### config.mk
export PLATFORM = asap7
export DESIGN_NAME = wb_rr_arbiter
export DESIGN_NICKNAME = d
export VERILOG_FILES = /design/src/rtl/ecap5_dproc_pkg.sv /design/src/rtl/wb_rr_arbiter_picker.sv /design/src/rtl/wb_rr_arbiter.sv
export SDC_FILE = /design/constraint.sdc
export NUM_CORES = 1
export LEC_CHECK = 0
export BUFFER_PORTS_ARGS = -buffer_cell BUFx4_ASAP7_75t_R
export CAP_MARGIN = 0
export CORE_MARGIN = 2.5
export CORE_UTILIZATION = 35
export CORNER = WC
export CTS_CLUSTER_SIZE = 16
export DETAILED_ROUTE_END_ITERATION = 16
export HOLD_SLACK_MARGIN = 12.0
export PLACE_DENSITY = 0.76
export SLEW_MARGIN = 0
export SYNTH_ARGS = -nofsm -noshare
export SYNTH_HDL_FRONTEND = slang
export SYNTH_SLANG_ARGS = --single-unit
export TNS_END_PERCENT = 30
### constraint.sdc
# times in ps, capacitances in fF
create_clock -name clk_i -period 460 [get_ports clk_i]
set_input_delay 138 -clock clk_i [delete_from_list [all_inputs] [get_ports clk_i]]
set_output_delay 138 -clock clk_i [all_outputs]
set_load 2 [all_outputs]
### src/rtl/ecap5_dproc_pkg.sv
// Shared types and helpers for the data-processor bus fabric.
// Holds the arbiter state encoding and a one-hot to index converter.
package ecap5_dproc_pkg;

    localparam int ARB_MAX_PORTS = 8;
    localparam int ARB_IDX_W     = $clog2(ARB_MAX_PORTS);

    typedef enum logic {
        ARB_IDLE,
        ARB_OWNED
    } arb_state_t;

    function automatic logic [ARB_IDX_W-1:0] onehot_to_idx(input logic [ARB_MAX_PORTS-1:0] onehot);
        logic [ARB_IDX_W-1:0] idx;
        idx = '0;
        for (int i = 0; i < ARB_MAX_PORTS; i++) begin
            if (onehot[i]) begin
                idx = ARB_IDX_W'(i);
            end
        end
        return idx;
    endfunction

endpackage

### src/rtl/wb_rr_arbiter_picker.sv
// Combinational round-robin priority encoder: the first requester after
// `last` (wrapping) wins; valid is low when nobody requests.
module rr_picker #(
    parameter int N  = 3,
    parameter int IW = $clog2(N)
) (
    input  logic [N-1:0]  req,
    input  logic [IW-1:0] last,
    output logic [N-1:0]  grant,
    output logic          valid
);

    always_comb begin
        grant = '0;
        valid = 1'b0;
        // k is the distance from last; the nearest requesting port wins
        for (int k = 1; k <= N; k++) begin
            for (int p = 0; p < N; p++) begin
                if (!valid && req[p] && (p == (int'(last) + k) % N)) begin
                    grant[p] = 1'b1;
                    valid    = 1'b1;
                end
            end
        end
    end

endmodule

### src/rtl/wb_rr_arbiter.sv
// Round-robin pipelined Wishbone arbiter: one owner holds the master port for
// its whole CYC, with issue throttled by an outstanding-request counter.
module wb_rr_arbiter
    import ecap5_dproc_pkg::*;
#(
    parameter int NUM_PORTS       = 3,
    parameter int MAX_OUTSTANDING = 4
) (
    input  logic                   clk_i,
    input  logic                   rst_ni,
    input  logic [32*NUM_PORTS-1:0] s_wb_adr_i,
    input  logic [32*NUM_PORTS-1:0] s_wb_dat_i,
    input  logic [NUM_PORTS-1:0]    s_wb_we_i,
    input  logic [4*NUM_PORTS-1:0]  s_wb_sel_i,
    input  logic [NUM_PORTS-1:0]    s_wb_stb_i,
    input  logic [NUM_PORTS-1:0]    s_wb_cyc_i,
    output logic [32*NUM_PORTS-1:0] s_wb_dat_o,
    output logic [NUM_PORTS-1:0]    s_wb_ack_o,
    output logic [NUM_PORTS-1:0]    s_wb_stall_o,
    output logic [31:0]             m_wb_adr_o,
    output logic [31:0]             m_wb_dat_o,
    output logic                    m_wb_we_o,
    output logic [3:0]              m_wb_sel_o,
    output logic                    m_wb_stb_o,
    output logic                    m_wb_cyc_o,
    input  logic [31:0]             m_wb_dat_i,
    input  logic                    m_wb_ack_i,
    input  logic                    m_wb_stall_i,
    output logic [NUM_PORTS-1:0]    grant_o
);

    localparam int IW = $clog2(NUM_PORTS);
    localparam int CW = $clog2(MAX_OUTSTANDING + 1);
    localparam logic [CW-1:0] CNT_MAX = CW'(MAX_OUTSTANDING);

    arb_state_t           state_reg, state_next;
    logic [NUM_PORTS-1:0] grant_reg, grant_next;
    logic [IW-1:0]        last_reg, last_next;
    logic [CW-1:0]        cnt_reg, cnt_next;

    logic [31:0]          adr_arr [NUM_PORTS];
    logic [31:0]          dat_arr [NUM_PORTS];
    logic [3:0]           sel_arr [NUM_PORTS];
    logic [NUM_PORTS-1:0] req;
    logic [NUM_PORTS-1:0] pick_grant;
    logic                 pick_valid;
    logic                 owned;
    logic                 full;
    logic                 accept;

    assign owned = (state_reg == ARB_OWNED);
    assign full  = (cnt_reg == CNT_MAX);
    assign req   = s_wb_cyc_i & s_wb_stb_i;

    // last_reg doubles as the owner index while OWNED
    generate
        for (genvar gi = 0; gi < NUM_PORTS; gi++) begin : g_port
            logic is_owner;
            assign is_owner     = owned && (last_reg == IW'(gi));
            assign adr_arr[gi]  = s_wb_adr_i[32*gi +: 32];
            assign dat_arr[gi]  = s_wb_dat_i[32*gi +: 32];
            assign sel_arr[gi]  = s_wb_sel_i[4*gi +: 4];
            assign s_wb_dat_o[32*gi +: 32] = is_owner ? m_wb_dat_i : 32'h0;
            assign s_wb_ack_o[gi]   = is_owner && m_wb_ack_i;
            assign s_wb_stall_o[gi] = !is_owner || m_wb_stall_i || full;
        end
    endgenerate

    rr_picker #(
        .N  (NUM_PORTS),
        .IW (IW)
    ) u_picker (
        .req   (req),
        .last  (last_reg),
        .grant (pick_grant),
        .valid (pick_valid)
    );

    always_comb begin
        m_wb_adr_o = '0;
        m_wb_dat_o = '0;
        m_wb_we_o  = 1'b0;
        m_wb_sel_o = '0;
        m_wb_stb_o = 1'b0;
        m_wb_cyc_o = 1'b0;
        if (owned) begin
            m_wb_adr_o = adr_arr[last_reg];
            m_wb_dat_o = dat_arr[last_reg];
            m_wb_we_o  = s_wb_we_i[last_reg];
            m_wb_sel_o = sel_arr[last_reg];
            m_wb_stb_o = s_wb_stb_i[last_reg] && !full;
            m_wb_cyc_o = s_wb_cyc_i[last_reg];
        end
    end

    assign accept  = m_wb_stb_o && !m_wb_stall_i;
    assign grant_o = grant_reg;

    always_comb begin
        state_next = state_reg;
        grant_next = grant_reg;
        last_next  = last_reg;
        cnt_next   = cnt_reg;
        case (state_reg)
            ARB_IDLE: begin
                if (pick_valid) begin
                    state_next = ARB_OWNED;
                    grant_next = pick_grant;
                    last_next  = IW'(onehot_to_idx(ARB_MAX_PORTS'(pick_grant)));
                    cnt_next   = '0;
                end
            end
            ARB_OWNED: begin
                // dropping CYC aborts whatever is still outstanding
                if (!s_wb_cyc_i[last_reg]) begin
                    state_next = ARB_IDLE;
                    grant_next = '0;
                    cnt_next   = '0;
                end else if (accept && !m_wb_ack_i) begin
                    cnt_next = cnt_reg + CW'(1);
                end else if (!accept && m_wb_ack_i && (cnt_reg != '0)) begin
                    cnt_next = cnt_reg - CW'(1);
                end
            end
            default: state_next = ARB_IDLE;
        endcase
    end

    always_ff @(posedge clk_i or negedge rst_ni) begin
        if (!rst_ni) begin
            state_reg <= ARB_IDLE;
            grant_reg <= '0;
            last_reg  <= IW'(NUM_PORTS - 1);
            cnt_reg   <= '0;
        end else begin
            state_reg <= state_next;
            grant_reg <= grant_next;
            last_reg  <= last_next;
            cnt_reg   <= cnt_next;
        end
    end

endmodule

# ---- After elaboration in Yosys (flattened, before gate mapping)
# Index checks and enable logic that the tools add are counted.
# W data, S select, Z words.
dict set report word_totals {
  register_bits 9
  in_bits 249
  out_inout_bits 176
  word_cells 140
}
dict set report classes {
  add_sub_neg 5
  div_mod_pow 3
  order_cmp 2
  eq_ne 12
  n_mux 54
  bitwise_logic 3
  reduce_logical 57
}
# cell count
set op_table {}
lappend op_table {{$mux W32} 9}
lappend op_table {{$bmux W32 S2} 2}
lappend op_table {{$eq A2 B32 Y1 const A} 3}
lappend op_table {{$eq A3 B32 Y1 const A} 3}
lappend op_table {{$logic_not A32 Y1} 3}
lappend op_table {{$mod A32 B3 Y32 const B} 3}
lappend op_table {{$logic_and A1 B1 Y1} 28}
lappend op_table {{$mux W1} 26}
lappend op_table {{$mux W3} 6}
lappend op_table {{$logic_not A1 Y1} 15}
lappend op_table {{$mux W4} 3}
lappend op_table {{$pmux W3 S2} 2}
lappend op_table {{$bmux W4 S2} 1}
lappend op_table {{$add A2 B2 Y3 const B} 2}
lappend op_table {{$bmux W1 S2} 3}
lappend op_table {{$logic_or A1 B1 Y1} 6}
lappend op_table {{$reduce_and A2 Y1} 3}
lappend op_table {{$ne A2 B2 Y1 const B} 2}
lappend op_table {{$ne A4 B2 Y1 const B} 1}
lappend op_table {{$add A2 B1 Y3 const B} 1}
lappend op_table {{$add A3 B1 Y3 const B} 1}
lappend op_table {{$and A3 B3 Y3} 1}
lappend op_table {{$eq A3 B3 Y1 const B} 1}
lappend op_table {{$ge A3 B3 Y1 const B} 1}
lappend op_table {{10 further kinds} 10}

# ---- Logic depth before layout (Yosys ltp)
# Gate-level depths: netlist of run 1.
dict set report logic_depth {
  ltp_word 39
  depth_mapped 7
  ltp_nobuf 6
}

# ---- Hierarchy
# From an unflattened synthesis of run 1, not the netlist that was laid out.
dict set report unflattened {
  cells_unflattened 527
  area_unflattened_um2 51.599
}
# module instances cells_each area_each_um2 seq_area_each_um2
set by_module_without_submodules {}
lappend by_module_without_submodules {wb_rr_arbiter 1 514 50.316 3.412}
lappend by_module_without_submodules {rr_picker 1 13 1.283 0.000}

# ---- Worst setup path before layout of run 1
# No wires, ideal clock.
dict set report synth_timing {
  path_type {register -> output}
  startpoint {reg last_reg[1]}
  endpoint {out m_wb_adr_o[0]}
  arrival_ps 375.3
  slack_ps -53.3
  stages_incl_launch_ff 7
  path_cell_list {DFFASRHQNx1 -> BUFx4f -> AND2x2 -> BUFx2 -> BUFx2 -> AO22x1 -> AND2x2}
}
dict set report synth_between {
  elab_chain_len 5
}
# item line_no
set synth_rtl {}
lappend synth_rtl {{start: declaration} wb_rr_arbiter.sv:38} ;# logic [IW-1:0] last_reg, last_next;
lappend synth_rtl {{start signal: assignment} wb_rr_arbiter.sv:133} ;# last_reg <= IW'(NUM_PORTS - 1);
lappend synth_rtl {{start signal: assignment} wb_rr_arbiter.sv:138} ;# last_reg <= last_next;
lappend synth_rtl {{$not A2 Y3 (not written as such)} wb_rr_arbiter.sv:87} ;# m_wb_adr_o = adr_arr[last_reg];
lappend synth_rtl {{$bmux W32 S2} wb_rr_arbiter.sv:87}
lappend synth_rtl {{$mux W32 (not written as such) (2 in a row)} wb_rr_arbiter.sv:87}
lappend synth_rtl {{$mux W32} wb_rr_arbiter.sv:86} ;# if (owned) begin
lappend synth_rtl {{end: declaration} wb_rr_arbiter.sv:20} ;# output logic [31:0] m_wb_adr_o,
# No other way between the ends. The select of a mux whose other input is x is not followed.

# ---- Worst setup path in the final report of run 1
dict set report layout_timing {
  startpoint {reg last_reg[1]}
  endpoint {out m_wb_dat_o[22]}
}
dict set report layout_between {
  elab_chain_len 5
}
# item line_no
set layout_rtl {}
lappend layout_rtl {{$not A2 Y3 (not written as such)} wb_rr_arbiter.sv:88} ;# m_wb_dat_o = dat_arr[last_reg];
lappend layout_rtl {{$bmux W32 S2} wb_rr_arbiter.sv:88}
lappend layout_rtl {{$mux W32 (not written as such) (2 in a row)} wb_rr_arbiter.sv:88}
lappend layout_rtl {{$mux W32} wb_rr_arbiter.sv:86}
lappend layout_rtl {{end: declaration} wb_rr_arbiter.sv:21} ;# output logic [31:0] m_wb_dat_o,
# No other way between the ends. The select of a mux whose other input is x is not followed.

==> impl_metrics.tcl, run 1 <==
set metrics [dict create \
    outcome "finished, violations left" \
    violations "negative setup slack" \
    hold_buffers 0 \
    ys_ff_latch 9 \
    m3_length_mm 1.31 \
    syn2layout_area_growth_pct 108 \
    final.setup.tns_ps -15516 \
    drtIter0Drc 133 \
    clk_latency_ps 67 \
    place.gp.congestion 0.618 \
    vias 7347 \
    post-route-util 0.750 \
    path_cells "BUFx6f > BUFx12f > AND2x6 > BUFx6f > AO22x1 > AND2x2 > BUFx4" \
    clock_sinks 9 \
    use_m4 0.137 \
    initial_core_util 0.361 \
    totalPowerFinal_mw 0.978 \
    postLayoutCellArea_sq_um 108 \
    layout_commonest_cell "BUFx4" \
    critPathLaunchType "register" \
    use_m3 0.222 \
    top_usage_layer "M3" \
    r2r_end "cnt_reg[1]" \
    die_w_microns 17.2 \
    drv_cap 0 \
    finalCriticalPeriod_ps 572 \
    wl_m2_microns 944 \
    die_area_sq_um 296 \
    netlist_instances 526 \
    cp-end-kind "primary output" \
    mostFrequentLayoutCells "BUFx4 (318), AND2x2 (201), BUFx6f (97), AO21x1 (79), AO22x1 (64)" \
    critical_path_required_ps 322 \
    drc 0 \
    grt_start_max_net_pins 40 \
    path_common_cell "BUFx6f" \
    yosysSeqAreaShare 0.0656 \
    cp_slowest_cell "DFFASRHQNx1" \
    synth_area_per_cell_sq_um 0.0989 \
    setup_ws_ps -112 \
    diodes 0 \
    crit_path_max_incr_delay_ps 99 \
    r2r_slack_ps -29 \
    arrival_ps 434 \
    final.setup_skew_ps 1.58 \
    via_per_inst 6.92 \
    htree_levels 1 \
    finalSetupViolCount 175 \
    hpwl_mm 2.91 \
    synth_cell_types 35 \
    rsz0062_at_grt "true" \
    path_max_fanout 10 \
    netlist_area_sq_um 52.0 \
    grt_overflow 0 \
    rr_startpoint "last_reg[1]" \
    grt_pass1_vias 6892 \
    dr_wl_m4_microns 763 \
    path_class "reg2out" \
    ant_nets 0 \
    hold_viol 0 \
    grt_pass1_wl_mm 4.80 \
    clk_path_buf_depth 2 \
    worstMarginPinSlew_ps 114 \
    synth_ff_type "DFFASRHQNx1" \
    p_leak_nw 2090 \
    holdWs_ps 72.3 \
    drive_above_1_share 0.748 \
    use_m2 0.217 \
    fmax_ghz 1.75 \
    routed_wl_mm 3.48 \
    cts_tree "done" \
    irDropWorstVdd_mv 2.69 \
    cts_buffers 3 \
    drtPass1Iterations 4 \
    drv_slew 0 \
    p_per_area_nw_per_um2 9040 \
    wl_per_cell_microns 3.27 \
    rr_worst_depth 10 \
    clk_root_buffer_cell "BUFx4" \
    io_buffers 424 \
    core_sq_um 144 \
    die_h_microns 17.2 \
    slew_headroom 0.643 \
    detailed_place.area_sq_um 98.7 \
    row_count 44 \
    io_pins 425 \
    ys_warn_count 1 \
    worstHoldPathType "in2async" \
    grtUsageTotal 0.134 \
    async_flop_share 1.00 \
    clkSlewWorstSetupHoldPaths_ps 22 \
    fin_crit_sh 1.24 \
    nNetsFinal 1224 \
]
[what timing repair did]
item,4_1_cts,5_1_grt
cloned,8,3
setup buffers,6,2
gates resized for setup,230,39
pin swaps,27,8
hold endpoints to repair,0,0
endpoints found under the setup margin,175,176
[critical path: cells and delay by family (launching register included)]
family | cells | cell delay, ps
AOI/OAI and AO/OA | 1 | 40
buffers and inverters | 4 | 151
DFF | 1 | 99
and+or+nand+nor | 2 | 73
[synthesized netlist by cell type (2+ instances only)]
cell         number  share of area
INVx1            12          0.010
AO32x1            4         0.0090
NOR2x1            3         0.0050
OA211x2           3         0.0067
BUFx2            52          0.073
OR2x2             2         0.0034
BUFx4f            2         0.0045
NAND2x1          13          0.022
AND3x1           37          0.062
AND4x1            5         0.0098
AO22x1           68           0.17
BUFx3             2         0.0034
OA21x2            3         0.0059
AO21x1           79           0.13
OR3x1             4         0.0067
AND2x2          207           0.35
DFFASRHQNx1       9          0.066
AO31x2            2         0.0090
AOI211x1          3          0.010
[final cells by class]
class | instances | area, sq um
Tie cell | 9 | 0.394
Multi-Input combinational cell | 445 | 44.2
Inverter | 15 | 0.860
Timing Repair Buffer | 492 | 56.4
Sequential cell | 9 | 3.41
Fill cell | 761 | 36.1
Tap cell | 88 | 2.57
Clock buffer | 4 | 0.379
[per-stage QoR]
step	setup slack [ps]	std cells
after floorplan	-24.2	534
after global placement	-44.8	1040
after detailed placement	-48.0	1040
after CTS	-109	1058
after global routing	-123	1062
final	-112	1062
[power by group]
part           total, mW  switching [mW]  leakage, nW  internal [mW]
Combinational      0.933           0.386         2070          0.545
Sequential        0.0278         0.00359         19.1         0.0242
Clock             0.0173         0.00648         5.89         0.0108
Total              0.978           0.396         2090          0.580
[worst max-delay path by stage]
stage,from,endpoint,slack [ps]
finish,last_reg[1],m_wb_dat_o[22],-112
global route,last_reg[1],m_wb_dat_o[21],-123
CTS,last_reg[1],m_wb_dat_o[12],-109
detailed placement,last_reg[1],m_wb_dat_o[26],-48
global placement,last_reg[1],m_wb_stb_o,-45
floorplan,last_reg[1],m_wb_dat_o[21],-24
[cell families (layout without fill, tap and decap cells)]
kind of cell           after synthesis  count (layout)  synth area share
buffers and inverters               72             511             0.100
flip-flops                           9               9            0.0656
other                                1               9          0.000841
AND/OR/NAND/NOR                    276             277             0.469
AO/OA/AOI/OAI                      168             168             0.365
[layer usage]
metal | vias to the layer above | part of all wire
M2 | 3606 | 0.27
M7 | - | 0
M3 | 779 | 0.38
M5 | 0 | 0.13
M4 | 248 | 0.22
M1 | 2714 | -
M6 | 0 | 0
Power figures use the tool's default switching activity.
==> run 2: changes to the inputs <==
--- a/config.mk
+++ b/config.mk
@@ -10,7 +10,7 @@
 export CORE_MARGIN = 2.5
 export CORE_UTILIZATION = 35
 export CORNER = WC
-export CTS_CLUSTER_SIZE = 16
+export CTS_CLUSTER_SIZE = 28
 export DETAILED_ROUTE_END_ITERATION = 16
 export HOLD_SLACK_MARGIN = 12.0
 export PLACE_DENSITY = 0.76
==> constraint.sdc (replaced) <==
# times in ps, capacitances in fF
create_clock -name clk_i -period 500 [get_ports clk_i]
set_input_delay 150 -clock clk_i [delete_from_list [all_inputs] [get_ports clk_i]]
set_output_delay 150 -clock clk_i [all_outputs]
set_load 2 [all_outputs]
==> run 2 against run 1 <==
Against the previous run:
- the run still ends with negative setup slack unresolved
- critical path depth unchanged
- non-clock buffer count decreased by 15
- sequential power decreased by 7.2%
- count of clock-buffer cells in the layout unchanged
- sequential share of layout area about the same
- first-iteration DRC count increased by 51%
- clock skew increased by 0.46 ps
- hold slack improved by 13 ps
- clock power decreased by 9.8%
- register-to-register slack improved by 64 ps
- flip-flop and latch count unchanged
- worst setup slack improved by 30 ps
==> impl_metrics.tcl, run 2 (same netlist as run 1, synthesis figures left out) <==
set metrics [dict create \
    routed_wl_mm 3.43 \
    io_buffers 424 \
    detailed_place.area_sq_um 98.8 \
    row_count 44 \
    place.gp.congestion 0.614 \
    ant_nets 0 \
    initial_core_util 0.361 \
    m3_length_mm 1.36 \
    finalCriticalPeriod_ps 582 \
    grt_pass1_wl_mm 4.72 \
    htree_levels 1 \
    final.setup_skew_ps 2.04 \
    setup_ws_ps -82.4 \
    hold_buffers 0 \
    cp-startpoint "last_reg[1]" \
    finalSetupViolCount 173 \
    drv_slew 0 \
    path_cells "BUFx6f > BUFx12f > AND2x2 > AO21x1 > AO22x1 > AND2x2 > BUFx6f" \
    rr_worst_depth 8 \
    critical-path-top-delay-family "flip-flops" \
    wl_per_cell_microns 3.28 \
    grt_pass1_vias 6915 \
    syn2layout_area_growth_pct 107 \
    path_class "reg2out" \
    critical_path_required_ps 350 \
    final.setup.tns_ps -11746 \
    rr_startpoint "last_reg[1]" \
    post-place-ws_ps -14.5 \
    outcome "finished, violations left" \
    via_per_inst 7.03 \
    mostFrequentLayoutCells "BUFx4 (333), AND2x2 (176), BUFx6f (111), AO21x1 (79), AO22x1 (67)" \
    cp_slowest_cell "DFFASRHQNx1" \
    drtIter0Drc 201 \
    clk_latency_ps 67 \
    fmax_ghz 1.72 \
    p_leak_nw 2070 \
    cts_buffers 3 \
    fill_cells 737 \
    violations "negative setup slack" \
    critPathLaunchType "register" \
    drc 0 \
    rsz0062_at_grt "true" \
    grt_start_max_net_pins 54 \
    die_h_microns 17.2 \
    hpwl_mm 2.96 \
    die_w_microns 17.2 \
    core_sq_um 144 \
    p_per_area_nw_per_um2 8390 \
    drtPass1Iterations 4 \
    die_area_sq_um 296 \
    irDropWorstVdd_mv 2.24 \
    layout_commonest_cell "BUFx4" \
    worstMarginPinSlew_ps 121 \
    cts_tree "done" \
    wl_m2_microns 830 \
    io_pins 425 \
    nNetsFinal 1208 \
    postCtsSetupRepairBufs 0 \
    fin_crit_sh 1.16 \
    hold_viol 0 \
    clk_root_buffer_cell "BUFx4" \
    grtUsageTotal 0.131 \
    grt_overflow 0 \
    vias 7353 \
    cp_num_buf_inv 3 \
    slew_headroom 0.622 \
    cp_num_cells 7 \
    diodes 0 \
    clock_sinks 9 \
    dr_wl_m4_microns 744 \
    clkSlewWorstSetupHoldPaths_ps 21 \
    worstHoldPathType "in2async" \
    arrival_ps 432 \
    path_max_fanout 12 \
    clk_path_buf_depth 2 \
    crit_path_max_incr_delay_ps 112 \
    postLayoutCellArea_sq_um 107 \
    cp-end-kind "primary output" \
    drv_cap 0 \
    drive_above_1_share 0.740 \
]
-- run 2: per-layer routing --
metal | track usage | vias up | share of wire
M5 | 0.105 | 10 | 0.15
M3 | 0.224 | 760 | 0.40
M6 | 0 | 2 | 0
M7 | 0 | - | 0
M2 | 0.183 | 3614 | 0.24
M1 | - | 2681 | -
M4 | 0.146 | 286 | 0.22
-- run 2: final cells by class --
cell class,instances,area (sq um),area share
Multi-Input combinational cell,444,45.2,0.421
Tie cell,9,0.394,0.00366
Inverter,15,0.787,0.00733
Clock buffer,4,0.379,0.00353
Timing Repair Buffer,477,54.7,0.509
Tap cell,88,2.57,0.0239
Sequential cell,9,3.41,0.0317
-- run 2: through the flow --
| step | util | std cells | hold slack [ps] | total power [mW] |
|---|---|---|---|---|
| after floorplan | - | 534 | 107 | 0.487 |
| after global routing | 0.745 | 1046 | 84.5 | 0.936 |
| after CTS | 0.713 | 1043 | 85.3 | 0.843 |
| after detailed placement | 0.685 | 1037 | 103 | 0.776 |
| final | 0.745 | 1046 | 85.0 | 0.902 |
| after global placement | 0.685 | 1037 | 102 | 0.770 |
-- run 2: final timing paths --
check | to | slack [ps]
hold reg to reg | grant_o[1] | 105
setup reg to reg | cnt_reg[2] | 35
setup / recovery | m_wb_adr_o[12] | -82
min in group clk_i | grant_o[1] | 105
max in group asynchronous | last_reg[1] | 382
hold / removal | grant_o[2] | 85
-- run 2: worst reg2reg max path, stage by stage, from the launching register on --
cell and delay, ps:
DFFASRHQNx1 112, BUFx6f 52, INVx6 23, BUFx3 39
AO211x2 47, BUFx2 37, AND4x1 56, AOI221x1 28
OR4x2 66
-- run 2: what timing repair did --
item | in CTS | in global routing
endpoints found under the setup margin | 173 | 173
pin swaps | 14 | 37
cloned | 2 | 3
hold endpoints to repair | 0 | 0
gates resized for setup | 140 | 118
-- run 2: report_power, final --
group | internal [mW] | switching, mW
Combinational | 0.504 | 0.354
Clock | 0.00990 | 0.00571
Sequential | 0.0223 | 0.00349
==> run 3: changes to the inputs <==
--- a/config.mk
+++ b/config.mk
@@ -13,9 +13,11 @@
 export CTS_CLUSTER_SIZE = 28
 export DETAILED_ROUTE_END_ITERATION = 16
 export HOLD_SLACK_MARGIN = 12.0
-export PLACE_DENSITY = 0.76
+export PLACE_DENSITY = 0.77
 export SLEW_MARGIN = 0
 export SYNTH_ARGS = -nofsm -noshare
 export SYNTH_HDL_FRONTEND = slang
+export SYNTH_HIERARCHICAL = 1
+export SYNTH_MINIMUM_KEEP_SIZE = 0
 export SYNTH_SLANG_ARGS = --single-unit
 export TNS_END_PERCENT = 30
==> run 3 against run 2 <==
Against the previous run:
- the run still ends with negative setup slack unresolved
- hold slack got worse by 1.4 ps
- core utilization fell by 4.9 points
- synthesized cell count rose by 0.19%
- flip-flop and latch count did not move
- critical endpoint is now m_wb_adr_o[11]
==> impl_metrics.tcl, run 3 <==
set metrics [dict create \
    outcome "finished, violations left" \
    violations "negative setup slack" \
    grt_start_max_net_pins 48 \
    worstHoldPathType "in2async" \
    die_h_microns 17.1 \
    p_per_area_nw_per_um2 8160 \
    final.setup.tns_ps -10660 \
    ys_top_cells_by_area "AND2x2 (42%), AO22x1 (18%), AO21x1 (14%)" \
    use_m3 0.199 \
    diodes 0 \
    clk_path_buf_depth 2 \
    path_cells "BUFx6f > BUFx6f > AND2x2 > AO21x1 > AO22x1 > AND2x2 > BUFx4" \
    synth_ff_type "DFFASRHQNx1" \
    placed_cells 1034 \
    via_per_inst 6.48 \
    netlist_instances 527 \
    cp_slowest_cell "DFFASRHQNx1" \
    finalCriticalPeriod_ps 580 \
    yosysSeqAreaShare 0.0661 \
    synth_cell_types 31 \
    worstMarginPinSlew_ps 136 \
    yosys.area.top_type "AND2x2" \
    rr_startpoint "last_reg[1]" \
    die_w_microns 17.1 \
    synth_area_per_cell_sq_um 0.0979 \
    mostFrequentLayoutCells "BUFx4 (422), AND2x2 (246), AO21x1 (81), AO22x1 (72), BUFx6f (25)" \
    multiInputGateArea_sq_um 43.6 \
    cp_num_buf_inv 3 \
    wl_per_cell_microns 3.09 \
    critical_path_required_ps 350 \
    hpwl_mm 2.90 \
    drc 0 \
    layout_commonest_cell "BUFx4" \
    drtIter0Drc 105 \
    ys_warn_count 33 \
    place.gp.congestion 0.611 \
    finalSetupViolCount 173 \
    fin_cells 1043 \
    top_usage_layer "M2" \
    rsz0062_at_grt "true" \
    clk_root_buffer_cell "BUFx4" \
    drv_cap 0 \
    path_max_fanout 12 \
    clkSlewWorstSetupHoldPaths_ps 22 \
    core_sq_um 144 \
    final.setup_skew_ps 2.64 \
    use_m2 0.204 \
    grt_overflow 0 \
    r2r_slack_ps 13 \
    rr_worst_depth 9 \
    routed_wl_mm 3.22 \
    io_buffers 424 \
    slew_headroom 0.577 \
    nNetsFinal 1205 \
    ys_ff_latch 9 \
    post-route-util 0.696 \
    drtPass1Iterations 4 \
    hold_viol 0 \
    r2r_end "cnt_reg[2]" \
    yosysMostFrequentCell "AND2x2" \
    synth_common_cells "AND2x2 (248), AO21x1 (81), AO22x1 (72)" \
    grt_pass1_vias 6558 \
    synth_top_area_frac 0.420 \
    fill_cells 850 \
    syn2layout_area_growth_pct 93.7 \
    async_flop_share 1.00 \
    io_pins 425 \
    critPathLaunchType "register" \
    use_m4 0.157 \
    seqCellArea_sq_um 3.41 \
    clock_sinks 9 \
    fmax_ghz 1.72 \
    clk_latency_ps 68 \
    ant_nets 0 \
    fin_crit_sh 1.16 \
    path_class "reg2out" \
    vias 6761 \
    p_leak_nw 1750 \
    initial_core_util 0.359 \
    netlist_area_sq_um 51.6 \
    htree_levels 1 \
    cp-end-kind "primary output" \
    crit_path_max_incr_delay_ps 99 \
    cts_buffers 3 \
    arrival_ps 430 \
    setup_ws_ps -80.4 \
    die_area_sq_um 294 \
    grtUsageTotal 0.126 \
    cts_tree "done" \
    drive_above_1_share 0.774 \
    irDropWorstVdd_mv 2.22 \
    grt_pass1_wl_mm 4.52 \
    critical-path-top-delay-family "buffers and inverters" \
    drv_slew 0 \
    row_count 44 \
]
run 3: cell count changes after synthesis, moves of 3 or more:
cell | previous run | this run
AND4x1 | 5 | 1
AO22x1 | 68 | 72
NAND2x1 | 13 | 7
INVx1 | 12 | 15
AND2x2 | 207 | 248
AND3x1 | 37 | 9
run 3: worst register-to-register path, stage delays in order, from the launching register on:
cell	delay [ps]
DFFASRHQNx1	119
INVx3	23
BUFx6f	28
BUFx3	33
BUFx2	38
AOI211x1	24
OR3x2	78
OR3x1	57
AO22x1	43
AO21x2	38
run 3: worst max-delay path by stage:
stage / slack (ps) / cells after the start / start / to
after floorplan: -1 / 6 / owned / s_wb_dat_o[86]
final: -80 / 7 / last_reg[0] / m_wb_adr_o[11]
after global placement: -12 / 6 / s_wb_adr_i[9] / m_wb_adr_o[9]
after CTS: -79 / 7 / last_reg[0] / m_wb_adr_o[11]
after detailed placement: -13 / 6 / s_wb_adr_i[9] / m_wb_adr_o[9]
after global routing: -91 / 7 / last_reg[0] / m_wb_adr_o[13]
run 3: where the power goes:
group,switching [mW],internal (mW),total (mW)
clock,0.00602,0.00990,0.0159
sequential,0.00499,0.0217,0.0267
combinational,0.322,0.449,0.773
run 3: layer usage:
metal,share of wire,wire length (microns),up-vias
M7,0,0,-
M6,0,0,0
M5,0.10,337,0
M4,0.26,845,187
M3,0.36,1140,701
M2,0.28,893,3237
M1,-,-,2636
run 3: logic make-up (layout without fill, tap and decap cells):
kind of cell    count (synthesis)  in the layout  synth area share
simple gates                  275            275             0.470
compound gates                172            172             0.373
buf+inv                        70            490            0.0899
flops                           9              9            0.0661
other cells                     1              9          0.000848
run 3: final cells by class:
type                       instances  area share
timing repair buffer             467       0.486
tie                                9     0.00394
inverter                          19     0.00977
tap                               88      0.0257
sequential                         9      0.0341
clock buffer                       4     0.00379
multi-input combinational        447       0.437
run 3: what timing repair did:
item	CTS	global route
endpoints found under the setup margin	173	173
setup buffers	4	0
gates cloned	1	0
hold buffers	0	0
resized for setup	19	10
run 3: metrics by stage:
stage | worst slack [ps] | power (mW) | hold slack [ps] | area (sq um)
finish | -80.4 | 0.816 | 83.6 | 100
global route | -91.5 | 0.853 | 82.7 | 100
CTS | -79.2 | 0.819 | 83.8 | 99.7
detailed placement | -13.3 | 0.788 | 103 | 98.3
global placement | -12.4 | 0.783 | 103 | 98.3
floorplan | -1.15 | 0.482 | 107 | 52.0
